**src/rtl/nibble_adder_scheduler.sv**
```systemverilog
// ============================================================================
// Module   : nibble_adder_scheduler
// Purpose  : Two-requester round-robin front end sharing one 4-bit add slice
//            to perform WIDTH-bit additions serially, LSB nibble first.
// Revision : 1.0 - initial release
// ============================================================================
`default_nettype none

module nibble_adder_scheduler #(
  parameter int WIDTH = 16
) (
  input  logic             clk,
  input  logic             rst,
  input  logic             req0_valid,
  output logic             req0_ready,
  input  logic [WIDTH-1:0] req0_a,
  input  logic [WIDTH-1:0] req0_b,
  input  logic             req1_valid,
  output logic             req1_ready,
  input  logic [WIDTH-1:0] req1_a,
  input  logic [WIDTH-1:0] req1_b,
  output logic             res_valid,
  input  logic             res_ready,
  output logic [WIDTH:0]   res_sum,
  output logic             res_id,
  output logic             busy
);

  localparam int NIB = WIDTH / 4;
  localparam int CW  = (NIB > 1) ? $clog2(NIB) : 1;
  localparam logic [CW-1:0] C_LAST_NIB = CW'(NIB - 1);

  typedef enum logic [1:0] {
    IDLE = 2'd0,
    RUN  = 2'd1,
    DONE = 2'd2
  } state_t;

  state_t           r_state;
  state_t           w_next;
  logic             r_last_grant;
  logic             r_carry;
  logic             r_id;
  logic             r_msb;
  logic [CW-1:0]    r_cnt;
  logic [WIDTH-1:0] r_a;
  logic [WIDTH-1:0] r_b;
  logic [WIDTH-1:0] r_sum_lo;
  logic             w_grant0;
  logic             w_grant1;
  logic             w_take;
  logic [CW+1:0]    w_base;
  logic [4:0]       w_nib;

  // On a tie the requester that did not win last time is granted.
  always_comb begin
    w_grant0 = req0_valid && (!req1_valid || r_last_grant);
    w_grant1 = req1_valid && (!req0_valid || !r_last_grant);
  end

  always_comb begin
    w_base = {r_cnt, 2'b00};
    w_nib  = {1'b0, r_a[w_base +: 4]} + {1'b0, r_b[w_base +: 4]} + {4'b0000, r_carry};
  end

  always_ff @(posedge clk or posedge rst) begin
    if (rst) begin
      r_state <= IDLE;
    end else begin
      r_state <= w_next;
    end
  end

  always_comb begin
    w_next = r_state;
    w_take = 1'b0;
    case (r_state)
      IDLE: begin
        if (w_grant0 || w_grant1) begin
          w_take = 1'b1;
          w_next = RUN;
        end
      end
      RUN: begin
        if (r_cnt == C_LAST_NIB) begin
          w_next = DONE;
        end
      end
      DONE: begin
        if (res_ready) begin
          w_next = IDLE;
        end
      end
      default: w_next = IDLE;
    endcase
  end

  always_ff @(posedge clk or posedge rst) begin
    if (rst) begin
      r_last_grant <= 1'b1;
      r_carry      <= 1'b0;
      r_id         <= 1'b0;
      r_msb        <= 1'b0;
      r_cnt        <= '0;
      r_a          <= '0;
      r_b          <= '0;
      r_sum_lo     <= '0;
    end else if (w_take) begin
      r_a          <= w_grant0 ? req0_a : req1_a;
      r_b          <= w_grant0 ? req0_b : req1_b;
      r_id         <= w_grant1;
      r_last_grant <= w_grant1;
      r_carry      <= 1'b0;
      r_cnt        <= '0;
    end else if (r_state == RUN) begin
      r_sum_lo[w_base +: 4] <= w_nib[3:0];
      r_carry               <= w_nib[4];
      r_cnt                 <= r_cnt + 1'b1;
      if (r_cnt == C_LAST_NIB) begin
        r_msb <= w_nib[4];
      end
    end
  end

  // Readies are gated by rst so they drop the instant reset is asserted.
  assign req0_ready = !rst && (r_state == IDLE) && w_grant0;
  assign req1_ready = !rst && (r_state == IDLE) && w_grant1;
  assign res_valid  = (r_state == DONE);
  assign busy       = (r_state != IDLE);
  assign res_sum    = {r_msb, r_sum_lo};
  assign res_id     = r_id;

endmodule

`default_nettype wire

```
**config.mk**
```make
export PLATFORM = asap7
export DESIGN_NAME = nibble_adder_scheduler
export DESIGN_NICKNAME = d
export VERILOG_FILES = /design/src/rtl/nibble_adder_scheduler.sv
export SDC_FILE = /design/constraint.sdc
export NUM_CORES = 1
export LEC_CHECK = 0
export BUFFER_PORTS_ARGS = -buffer_cell BUFx2_ASAP7_75t_R
export CELL_PAD_IN_SITES_DETAIL_PLACEMENT = 1
export CELL_PAD_IN_SITES_GLOBAL_PLACEMENT = 1
export CORE_AREA = 2.5 2.5 11.9 16.7
export CORNER = TC
export CTS_CLUSTER_DIAMETER = 10
export DETAILED_ROUTE_END_ITERATION = 10
export DIE_AREA = 0 0 14.4 19.2
export GPL_ROUTABILITY_DRIVEN = 0
export PLACE_DENSITY = 0.85
export SYNTH_ARGS = -nofsm -noshare
export SYNTH_HDL_FRONTEND = slang
export SYNTH_SLANG_ARGS = --single-unit
```
**constraint.sdc**
```tcl
# times in ps, capacitances in fF
create_clock -name clk -period 350 [get_ports clk]
set_input_delay 35 -clock clk [delete_from_list [all_inputs] [get_ports clk]]
set_output_delay 35 -clock clk [all_outputs]
set_load 2 [all_outputs]
```
==> impl_summary.log, run 1 <==
[metrics] peak per-stage delay on the critical path: 85 ps
[metrics] Syn-to-layout area delta: 26.12%
[metrics] portion of the clock cycle consumed by the worst path in the final layout: 102.8%
[metrics] DR iter-0 viols: 45
[metrics] Worst Setup EP: r_sum_lo[10]
[metrics] ranking of synthesized cells by area: DFFASRHQNx1, NAND2x1, OA211x2
[metrics] Max IR drop VDD: 5.668 mV
[metrics] sum of routed wire length over all layers: 1169 um
[metrics] largest net degree at the start of global routing: 37
[metrics] global-route M3 utilization: 11.43%
[metrics] critical path class: flip-flop to flip-flop
[metrics] grt ovf: 0
[metrics] die width: 14.40 um
[metrics] cell occurring most often along the worst timing path: BUFx3
[metrics] ratio of cells with drive above 1 in the final layout: 42.21%
[metrics] area share of the largest cell type after synthesis: 42.59%
[metrics] combined flip-flop and latch cell area: 21.23 um2
[metrics] area of the mapped netlist: 49.85 um2
[metrics] result of the run: finished with violations
[metrics] post-synth top area cell: DFFASRHQNx1
[metrics] insertion delay to the later sink of the worst-skew pair: 59 ps
[metrics] Arr. time, crit path: 403 ps
[metrics] number of global-route vias before repair: 3,720
[metrics] final standard cell utilization of the core: 48.87%
[metrics] relative slew slack: 65.40%
[metrics] count of filler cells inserted in the layout: 907
[metrics] placement-stage cell area: 61.47 um2
[metrics] post-layout net count: 577
[metrics] Placement Rows: 51
[metrics] Synth Flop Type: DFFASRHQNx1
[metrics] Register-to-Register Setup Slack: -10 ps
[metrics] reg-to-reg startpoint: r_cnt[0]
[metrics] Fmax achieved: 2779 MHz
[metrics] wire length of the first global-routing pass: 1822 um
[metrics] cell count after synthesis: 358
[metrics] worst setup path start: r_cnt[0]
[metrics] Detailed Place HPWL: 993.5 um
[metrics] CTS clk-pin slew, worst paths: 29 ps
[metrics] slowest stage cell, crit path: DFFASRHQNx1
[metrics] boundary pin count: 91
[metrics] total of flip-flops plus latches after synthesis: 56
[metrics] Initial Utilization: 38.75%
[metrics] Wirelength per Cell: 1.920 um
[metrics] vias after detailed routing: 3,547
[metrics] r2r worst-path depth: 10
[metrics] area used by multi-input combinational logic: 23.81 um2
[metrics] Buffers on Ports: 90
[metrics] CTS tree: done
[metrics] max cap viols: 0
[metrics] Crit path buffers/inverters: 3
[metrics] Crit Reg-Reg Endpoint: r_sum_lo[10]
[metrics] All-Layer GR Usage: 5.072%
[metrics] worst-path maximum fanout: 6
[metrics] cell with the most instances after synthesis: INVx1
[metrics] CP endpoint kind: flip-flop
[metrics] violations in the final reports: negative setup slack
[metrics] max-slew violation count: 0
[metrics] Leak Pwr: 0.04098 uW
[metrics] final number of setup-violating endpoints: 12
[metrics] setup skew after layout: 3.752 ps
[metrics] Netlist cell types: 30
[metrics] depth of the CTS H-tree: 2
[metrics] CP required: 393 ps
[metrics] transition at the pin with the smallest max-transition slack: 110.7 ps
[metrics] crit start category: flip-flop
[metrics] CP cell instances: BUFx3 > AND2x4 > AO21x1 > OA21x2 > FAx1 > BUFx3 > FAx1 > BUFx3 > XNOR2x2 > OA21x2
[metrics] Vias/cell: 5.824
[metrics] Inserted Clock Buffers: 5
[metrics] DR pass1 iterations: 4
[metrics] gate family responsible for the most delay along the worst path: buffers and inverters
[metrics] vertical extent of the die: 19.20 um
[metrics] share of synthesized registers carrying an async set or reset: 100.0%
[metrics] M2 track utilization from global routing: 7.814%
[metrics] total number of cells along the worst setup path: 10
[metrics] buffer cell driving the clock tree root: BUFx4
[metrics] DIE AREA: 276.5 um2
[metrics] worst hold margin: 6.109 ps
[metrics] most instantiated cells after synthesis: INVx1, DFFASRHQNx1, NAND2x1, OA211x2, AOI21x1
[metrics] Period minus WS final: 359.9 ps
[metrics] number of clock sinks: 56
[metrics] RSZ-0062 raised after global routing: yes
[metrics] Hold Fails Final Rpt: 0
[metrics] DRC: 0
[metrics] HP Class: input port to asynchronous set/reset pin
[metrics] post-route design area: 62.87 um2
[metrics] area of the placeable core: 128.6 um2
[metrics] post-route antenna net violation count: 0
[metrics] syn avg cell area: 0.1392 um2
[metrics] maximum number of buffers from clock root to sink: 2
[metrics] Final Worst Setup Slack: -9.853 ps
[metrics] power per cell area: 21,420 nW/um2
[metrics] Most Crowded Layer GR: M3
[metrics] worst setup timing slack at the placement stage: -7.630 ps
[metrics] sequential share of the synthesized area: 42.59%
[metrics] number of antenna diodes: 0
[metrics] global-route track usage on M4: 2.396%
[metrics] setup TNS: -83.38 ps
[metrics] warnings from Yosys: 1
-- registers in the layout (all words and copies together), names as in the netlist --
signal,flops
r_msb,1
r_b,16
r_last_grant,1
r_sum_lo,16
r_carry,1
r_state,2
r_cnt,2
r_a,16
res_id,1
-- what timing repair did --
action | in CTS | in global routing
gates resized for setup | 0 | 1
endpoints found under the setup margin | 10 | 14
hold buffers | 1 | 0
pin swaps | 2 | 5
setup buffers | 1 | 1
hold endpoints to repair | 1 | 0
-- cells in the final DEF, fill, tap and decap left out, drive strengths merged --
cell type  instances
MAJ                2
OR2                4
OR3                2
AND2              20
INV               65
NOR2               3
TIEHI             56
BUF              116
FA                 2
DFFASRHQN         56
OAI21              4
OA21              16
AO211              8
OA31               4
AO21              20
AND4               1
NOR3               1
OA211             36
XOR2               2
AOI21             33
AND3               4
XNOR2              1
AO22               2
NAND2             49
-- power breakdown --
group / switching, uW / total [uW] / internal, uW / leakage [uW]
combinational: 405 / 807 / 402 / 0.0292
clock: 56.8 / 116 / 59.5 / 0.00145
sequential: 80.4 / 423 / 343 / 0.0104
-- worst register-to-register path, stage by stage, from the launching register on --
cell and delay (ps):
DFFASRHQNx1 85, BUFx3 33, AND2x4 19, AO21x1 21, OA21x2 27, FAx1 30, BUFx3 28, FAx1 21
BUFx3 26, XNOR2x2 32, OA21x2 23
-- metal layers --
metal  wire length [um]  part of all wire [%]  up-vias
M2                  345                    30     1928
M6                    0                     0        0
M4                  101                   8.6       60
M7                    0                     0        -
M3                  620                    53      154
M5                  102                   8.7        0
M1                    -                     -     1405
-- area by class of cell --
class                           count  area share, %
Sequential cell                    56          33.77
Clock buffer                        8          1.739
Tap cell                          102          4.731
Timing Repair Buffer              108          13.38
Inverter                           65          4.615
Multi-Input combinational cell    214          37.87
Tie cell                           56          3.896
-- stage by stage --
| step | instances | power (uW) |
|---|---|---|
| 2_1_floorplan | 413 | 1104 |
| 3_3_place_gp | 598 | 1214 |
| 3_5_place_dp | 598 | 1234 |
| 4_1_cts | 608 | 1349 |
| 5_1_grt | 609 | 1405 |
| 6_report | 609 | 1347 |
-- worst min-delay path by stage --
stage,endpoint,slack (ps),depth (start not counted)
floorplan,r_state[1],47,2
global placement,res_id,57,1
detailed placement,res_id,58,1
CTS,res_id,7,3
global route,res_id,8,3
finish,res_id,6,3
-- cell families after synthesis --
| logic type | share of synthesized area [%] |
|---|---|
| AO/OA/AOI/OAI | 29.92 |
| buffers and inverters | 9.827 |
| AND/OR/NAND/NOR | 15.27 |
| flip-flops | 42.59 |
| adder cells (fa/ha/maj) | 1.345 |
| XOR/XNOR | 0.9652 |
| other | 0.08774 |
(Power assumes the default switching activity.)
==> run 2, diff against run 1 <==
--- a/config.mk
+++ b/config.mk
@@ -6,4 +6,5 @@
 export NUM_CORES = 1
 export LEC_CHECK = 0
+export ABC_AREA = 1
 export BUFFER_PORTS_ARGS = -buffer_cell BUFx2_ASAP7_75t_R
 export CELL_PAD_IN_SITES_DETAIL_PLACEMENT = 1
==> constraint.sdc (replaced) <==
# times in ps, capacitances in fF
create_clock -name clk -period 350 [get_ports clk]
set_input_delay 17.5 -clock clk [delete_from_list [all_inputs] [get_ports clk]]
set_output_delay 17.5 -clock clk [all_outputs]
set_load 2 [all_outputs]
==> impl_summary.log, run 2 <==
[metrics] result of the run: finished with violations
[metrics] violations in the final reports: negative setup slack
[metrics] placement-stage cell area: 61.89 um2 (+0.69%)
[metrics] most instantiated cells after synthesis: INVx1, NOR2x1, DFFASRHQNx1, AO21x1, OAI22x1
[metrics] Fmax achieved: 2793 MHz (+0.51%)
[metrics] DR pass1 iterations: 3 (-1)
[metrics] total instance count after detailed placement: 616 (+3.0%)
[metrics] Vias/cell: 5.648 (-3.0%)
[metrics] relative slew slack: 46.15% (-19 points)
[metrics] portion of the clock cycle consumed by the worst path in the final layout: 102.3% (-0.52 points)
[metrics] max cap viols: 0 (unchanged)
[metrics] Buffers on Ports: 90 (unchanged)
[metrics] max-slew violation count: 0 (unchanged)
[metrics] ratio of cells with drive above 1 in the final layout: 40.13% (-2.1 points)
[metrics] Placement Rows: 51 (unchanged)
[metrics] DRC: 0 (unchanged)
[metrics] post-route design area: 70.57 um2 (+12%)
[metrics] Hold Path Sink: r_a[12]
[metrics] M3 Wirelength: 791 um (+28%)
[metrics] post-layout net count: 698 (+21%)
[metrics] Hold Path Stages: 5
[metrics] RSZ-0062 raised after global routing: yes
[metrics] crit start category: flip-flop
[metrics] Syn-to-layout area delta: 41.07%
[metrics] Hold Fails Final Rpt: 0 (unchanged)
[metrics] number of clock sinks: 56 (unchanged)
[metrics] filler-free cell count of the finished design: 730 (+20%)
[metrics] Final Worst Setup Slack: -8.025 ps (+1.828 ps)
[metrics] Initial Utilization: 38.89% (+0.14 points)
[metrics] CTS clk-pin slew, worst paths: 30 ps (about the same)
[metrics] area of the mapped netlist: 50.02 um2 (+0.35%)
[metrics] HP Class: input port to flip-flop
[metrics] maximum number of buffers from clock root to sink: 2 (unchanged)
[metrics] boundary pin count: 91 (unchanged)
[metrics] setup TNS: -53.14 ps (+30.24 ps)
[metrics] CP endpoint kind: flip-flop
[metrics] post-route antenna net violation count: 0 (unchanged)
[metrics] setup skew after layout: 4.478 ps (+0.7256 ps)
[metrics] Period minus WS final: 358.0 ps (-1.828 ps)
[metrics] worst-path maximum fanout: 4 (-2)
[metrics] commonest non-fill, non-tap cell in the layout: BUFx2
[metrics] buffer cell driving the clock tree root: BUFx4
[metrics] DR iter-0 viols: 77 (+71%)
[metrics] depth of the CTS H-tree: 2 (unchanged)
[metrics] Hold Crit Start: req0_a[12]
[metrics] Arr. time, crit path: 399 ps (-4 ps)
[metrics] count of filler cells inserted in the layout: 993 (+9.5%)
[metrics] area share of the largest cell type after synthesis: 42.44% (-0.15 points)
[metrics] Crit Reg-Reg Endpoint: r_sum_lo[7]
[metrics] final number of setup-violating endpoints: 8 (-4)
[metrics] WL M2: 425 um (+23%)
[metrics] cell with the most instances after synthesis: INVx1
[metrics] cell count after synthesis: 369 (+3.1%)
[metrics] syn avg cell area: 0.1356 um2 (-2.6%)
[metrics] vias after detailed routing: 4,123 (+16%)
[metrics] All-Layer GR Usage: 6.186% (+1.1 points)
[metrics] total of flip-flops plus latches after synthesis: 56 (unchanged)
[metrics] Detailed Place HPWL: 1019 um (+2.6%)
[metrics] share of synthesized registers carrying an async set or reset: 100.0% (unchanged)
[metrics] critical path class: flip-flop to flip-flop
[metrics] insertion delay to the later sink of the worst-skew pair: 60 ps (about the same)
[metrics] Wirelength per Cell: 1.963 um (+2.3%)
[metrics] Leak Pwr: 0.04709 uW (+15%)
[metrics] wire length of the first global-routing pass: 2213 um (+21%)
[metrics] ranking of synthesized cells by area: DFFASRHQNx1, NOR2x1, OAI22x1
[metrics] leading registers by flop count: r_a (16), r_b (16), r_sum_lo (16)
[metrics] area of the placeable core: 128.6 um2 (unchanged)
[metrics] number of global-route vias before repair: 4,309 (+16%)
[metrics] power per cell area: 19,720 nW/um2 (-7.9%)
[metrics] transition at the pin with the smallest max-transition slack: 172.3 ps (+61.59 ps)
[metrics] number of antenna diodes: 0 (unchanged)
[metrics] Synth Flop Type: DFFASRHQNx1
[metrics] CP required: 391 ps (-2 ps)
[metrics] Register-to-Register Setup Slack: -8 ps (+2 ps)
[metrics] Inserted Clock Buffers: 5 (unchanged)
[metrics] post-synth top area cell: DFFASRHQNx1
[metrics] r2r worst-path depth: 11 (+1)
[metrics] Highest Signal Layer: M5
[metrics] sum of routed wire length over all layers: 1433 um (+23%)
[metrics] leading cell types in the layout, fill and taps excluded: BUFx2, INVx1, NOR2x1, DFFASRHQNx1, TIEHIx1
[metrics] reg-to-reg startpoint: r_cnt[1]
[metrics] grt ovf: 0 (unchanged)
[metrics] DIE AREA: 276.5 um2 (unchanged)
[metrics] die width: 14.40 um (unchanged)
[metrics] M4 WL: 113 um (+12%)
[metrics] vertical extent of the die: 19.20 um (unchanged)
[metrics] sequential share of the synthesized area: 42.44% (-0.15 points)
[metrics] Max IR drop VDD: 5.330 mV (-6.0%)
[metrics] Netlist cell types: 30 (unchanged)
[metrics] CTS tree: done
[metrics] warnings from Yosys: 1 (unchanged)
[metrics] largest net degree at the start of global routing: 66 (+78%)
run 2: cell count changes after synthesis, moves of 4 or more:
cell     before  now
AND2x2       17    5
AO211x2       8    0
AO21x1       20   47
AOI21x1      33   13
AOI22x1       0    4
BUFx2        18   13
INVx1        63   77
NAND2x1      49    6
NOR2x1        3   62
OA211x2      36    3
OA21x2       16    4
OA31x2        4    0
OAI21x1       4   10
OAI22x1       0   34
run 2: cells by family after synthesis:
kind of cell	count (synthesis)	share of synthesized area, %
XOR/XNOR	2	0.6412
buffers and inverters	98	11.89
adder cells (fa/ha/maj)	2	0.8161
AND/OR/NAND/NOR	95	17.95
AO/OA/AOI/OAI	115	26.17
flip-flops	56	42.44
other	1	0.08744
run 2: how the worst max path moves through the flow:
stage	startpoint	cells past startpoint	to
6_report	r_cnt[1]	11	r_sum_lo[7]
5_1_grt	r_cnt[1]	9	r_sum_lo[1]
4_1_cts	r_cnt[0]	10	r_sum_lo[1]
3_5_place_dp	r_cnt[0]	10	r_sum_lo[1]
3_3_place_gp	r_cnt[1]	9	r_sum_lo[1]
2_1_floorplan	r_cnt[0]	9	r_sum_lo[1]
run 2: stage by stage:
step	hold slack, ps	setup WS, ps	total power, uW	util [%]
floorplan	24.00	-7.973	1049	-
CTS	4.039	-12.75	1381	54.70
finish	4.078	-8.025	1392	54.86
detailed placement	42.46	-16.51	1193	48.11
global placement	42.52	-4.520	1176	48.11
global route	2.965	-22.56	1449	54.86
run 2: final cells by class:
| cell class | instances | area, um2 | area share [%] |
|---|---|---|---|
| clock buffer | 8 | 0.8311 | 1.178 |
| inverter | 79 | 3.922 | 5.558 |
| multi-input combinational | 214 | 22.80 | 32.31 |
| sequential | 56 | 21.23 | 30.08 |
| tap | 102 | 2.974 | 4.215 |
| tie | 56 | 2.449 | 3.471 |
| timing repair buffer | 215 | 16.36 | 23.18 |
run 2: metal layers:
| layer | track usage, % | vias up |
|---|---|---|
| M1 | - | 1630 |
| M2 | 9.950 | 2253 |
| M3 | 14.37 | 185 |
| M4 | 2.551 | 55 |
| M5 | 2.995 | 0 |
| M6 | 0 | 0 |
| M7 | 0 | - |
run 2: worst max-delay path, cell delays in order, from the launching register on:
cell and delay [ps]:
DFFASRHQNx1 67, BUFx6f 30, CKINVDCx12 9, OR3x1 27, OA211x2 41, FAx1 40, BUFx3 31, NOR3x1 16
NOR2x1 14, AOI21x1 11, XOR2x2 36, AOI21x1 15
run 2: power breakdown:
part	switching, uW	leakage, uW	internal [uW]
logic	469	0.0364	428
clock network	55.2	0.000972	41.2
registers	71.5	0.00975	328
total	595	0.0471	796
run 2: repair_timing:
item,in CTS,in global routing
setup buffers,4,2
pin swaps,10,3
resized for setup,0,1
hold endpoints to repair,58,0
hold buffers,100,0
endpoints found under the setup margin,14,14
==> run 3, diff against run 2 <==
Settings changed: ABC_CLOCK_PERIOD_IN_PS set to 350, CORE_AREA 2.5 2.5 11.9 16.7 to 1.2 1.2 10.6 15.4, DIE_AREA 0 0 14.4 19.2 to 0 0 11.8 16.6.
==> impl_summary.log, run 3 (same netlist as run 2, synthesis figures left out) <==
[metrics] M3 Wirelength: 753 um (-4.8%)
[metrics] r2r worst-path depth: 10 (-1)
[metrics] number of antenna diodes: 0 (unchanged)
[metrics] DR pass1 iterations: 3 (unchanged)
[metrics] DRC: 0 (unchanged)
[metrics] RSZ-0062 raised after global routing: yes
[metrics] wire length of the first global-routing pass: 2059 um (-7.0%)
[metrics] final standard cell utilization of the core: 54.07% (-0.79 points)
[metrics] post-layout net count: 700 (+0.29%)
[metrics] max-slew violation count: 0 (unchanged)
[metrics] Vias/cell: 5.674 (+0.47%)
[metrics] result of the run: finished clean
[metrics] number of clock sinks: 56 (unchanged)
[metrics] post-route antenna net violation count: 0 (unchanged)
[metrics] CP cell instances: BUFx6f > BUFx4f > NAND2x1 > OA211x2 > FAx1 > BUFx3 > FAx1 > INVx1 > AND3x1 > AO21x1
[metrics] largest net degree at the start of global routing: 66 (unchanged)
[metrics] Buffers on Ports: 90 (unchanged)
[metrics] M4 WL: 75 um (-34%)
[metrics] worst setup timing slack at the placement stage: -11.34 ps (+5.178 ps)
[metrics] CP required: 396 ps (+5 ps)
[metrics] Syn-to-layout area delta: 41.77%
[metrics] portion of the clock cycle consumed by the worst path in the final layout: 99.76% (-2.5 points)
[metrics] Placement Rows: 52 (+2.0%)
[metrics] gate family responsible for the most delay along the worst path: buffers and inverters
[metrics] Crit path buffers/inverters: 4 (+1)
[metrics] worst-path maximum fanout: 5 (+1)
[metrics] Detailed Place HPWL: 895.8 um (-12%)
[metrics] vias after detailed routing: 4,165 (+1.0%)
[metrics] Hold Path Stages: 5 (unchanged)
[metrics] transition at the pin with the smallest max-transition slack: 187.5 ps (+15.18 ps)
[metrics] HP Class: input port to flip-flop
[metrics] Final Worst Setup Slack: 0.8401 ps (+8.865 ps)
[metrics] total instance count after detailed placement: 618 (+0.32%)
[metrics] insertion delay to the later sink of the worst-skew pair: 61 ps (+2 ps)
[metrics] cell occurring most often along the worst timing path: FAx1
[metrics] slowest stage cell, crit path: DFFASRHQNx1
[metrics] Leak Pwr: 0.04756 uW (+1.0%)
[metrics] Max IR drop VDD: 5.684 mV (+6.6%)
[metrics] max cap viols: 0 (unchanged)
[metrics] DIE AREA: 195.9 um2 (-29%)
[metrics] final number of setup-violating endpoints: 0 (-8)
[metrics] setup TNS: 0 ps (+53.14 ps)
[metrics] sum of routed wire length over all layers: 1303 um (-9.1%)
[metrics] power per cell area: 19,920 nW/um2 (+0.97%)
[metrics] leading cell types in the layout, fill and taps excluded: BUFx2, INVx1, NOR2x1, DFFASRHQNx1, TIEHIx1
[metrics] Initial Utilization: 38.14% (-0.75 points)
[metrics] crit start category: flip-flop
[metrics] setup skew after layout: 4.753 ps (+0.2745 ps)
[metrics] critical path class: flip-flop to flip-flop
[metrics] boundary pin count: 91 (unchanged)
[metrics] combined flip-flop and latch cell area: 21.23 um2 (unchanged)
[metrics] number of global-route vias before repair: 4,319 (+0.23%)
[metrics] Fmax achieved: 2864 MHz (+2.5%)
[metrics] vertical extent of the die: 16.60 um (-14%)
[metrics] All-Layer GR Usage: 8.165% (+2.0 points)
[metrics] relative slew slack: 41.40% (-4.7 points)
[metrics] total number of cells along the worst setup path: 10 (-1)
[metrics] grt ovf: 0 (unchanged)
[metrics] count of filler cells inserted in the layout: 1,019 (+2.6%)
[metrics] buffer cell driving the clock tree root: BUFx4
[metrics] Hold Fails Final Rpt: 0 (unchanged)
[metrics] CTS clk-pin slew, worst paths: 30 ps (about the same)
[metrics] Period minus WS final: 349.2 ps (-8.865 ps)
[metrics] area used by multi-input combinational logic: 22.80 um2 (unchanged)
[metrics] Arr. time, crit path: 395 ps (-4 ps)
[metrics] ratio of cells with drive above 1 in the final layout: 40.32% (+0.19 points)
[metrics] CTS tree: done
[metrics] leading registers by flop count: r_a (16), r_b (16), r_sum_lo (16)
[metrics] Wirelength per Cell: 1.775 um (-9.6%)
[metrics] DR iter-0 viols: 111 (+44%)
[metrics] die width: 11.80 um (-18%)
[metrics] Register-to-Register Setup Slack: 0.8 ps (+9 ps)
[metrics] CP endpoint kind: flip-flop
[metrics] commonest non-fill, non-tap cell in the layout: BUFx2
[metrics] peak per-stage delay on the critical path: 66 ps (about the same)
[metrics] maximum number of buffers from clock root to sink: 2 (unchanged)
[metrics] depth of the CTS H-tree: 2 (unchanged)
[metrics] Inserted Clock Buffers: 5 (unchanged)
[metrics] filler-free cell count of the finished design: 734 (+0.55%)
[metrics] WL M2: 399 um (-6.1%)
[metrics] area of the placeable core: 131.2 um2 (+2.0%)
run 3: cell count changes in the layout (fill, tap and decap cells not counted):
cell	change
BUFx10	+2
INVx5	+1
BUFx2	-1
BUFx8	-1
BUFx3	+2
BUFx6f	-1
run 3: area by class of cell:
| cell class | count | share of cell area [%] |
|---|---|---|
| Clock inverter | 1 | 0.1439 |
| Multi-Input combinational cell | 214 | 32.15 |
| Clock buffer | 7 | 1.295 |
| Inverter | 79 | 5.530 |
| Timing Repair Buffer | 217 | 23.21 |
| Tap cell | 104 | 4.276 |
| Tie cell | 56 | 3.454 |
| Sequential cell | 56 | 29.93 |
run 3: per-layer routing:
layer  vias to the layer above  GRT usage, %  share of wire (%)
M7                           -             0                  0
M6                           0             0                  0
M5                           2         3.389                5.7
M4                          70         1.860                5.8
M3                         199         19.56                 58
M2                        2260         14.19                 31
M1                        1634             -                  -
run 3: tightest hold or removal path, stage by stage:
cell	delay (ps)
BUFx2	15
INVx1	7
AO21x1	18
OAI22x1	8
BUFx2	18
run 3: path summary, 6_finish.rpt:
kind	from	end
worst max-delay path	r_cnt[1]	r_sum_lo[1]
worst min-delay path	req0_a[6]	r_a[6]
worst max register to register	r_cnt[1]	r_sum_lo[1]
worst min register to register	res_id	res_id
max in group asynchronous	rst	r_b[7]
min in group asynchronous	rst	res_id
run 3: power breakdown:
group / internal (uW) / switching (uW) / total [uW] / leakage [uW]
registers: 328 / 69.1 / 397 / 0.00975
logic: 432 / 469 / 901 / 0.0365
clock network: 51.9 / 62.6 / 114 / 0.00134
run 3: repair_timing:
action                                  in CTS  in global routing
endpoints found under the setup margin      14                 11
resized for setup                            1                  0
endpoints found under the hold margin       35                  0
hold buffers                               101                  0
pin swaps                                    2                  7
setup buffers                                4                  3
run 3: metrics by stage:
stage                     hold slack (ps)  cell area [um2]  power [uW]
final                               2.842            70.92        1412
after global routing                2.561            70.92        1464
after CTS                           1.449            70.65        1403
after detailed placement            24.01            61.89        1197
after global placement              23.86            61.89        1182
after floorplan                     24.00            52.40        1049
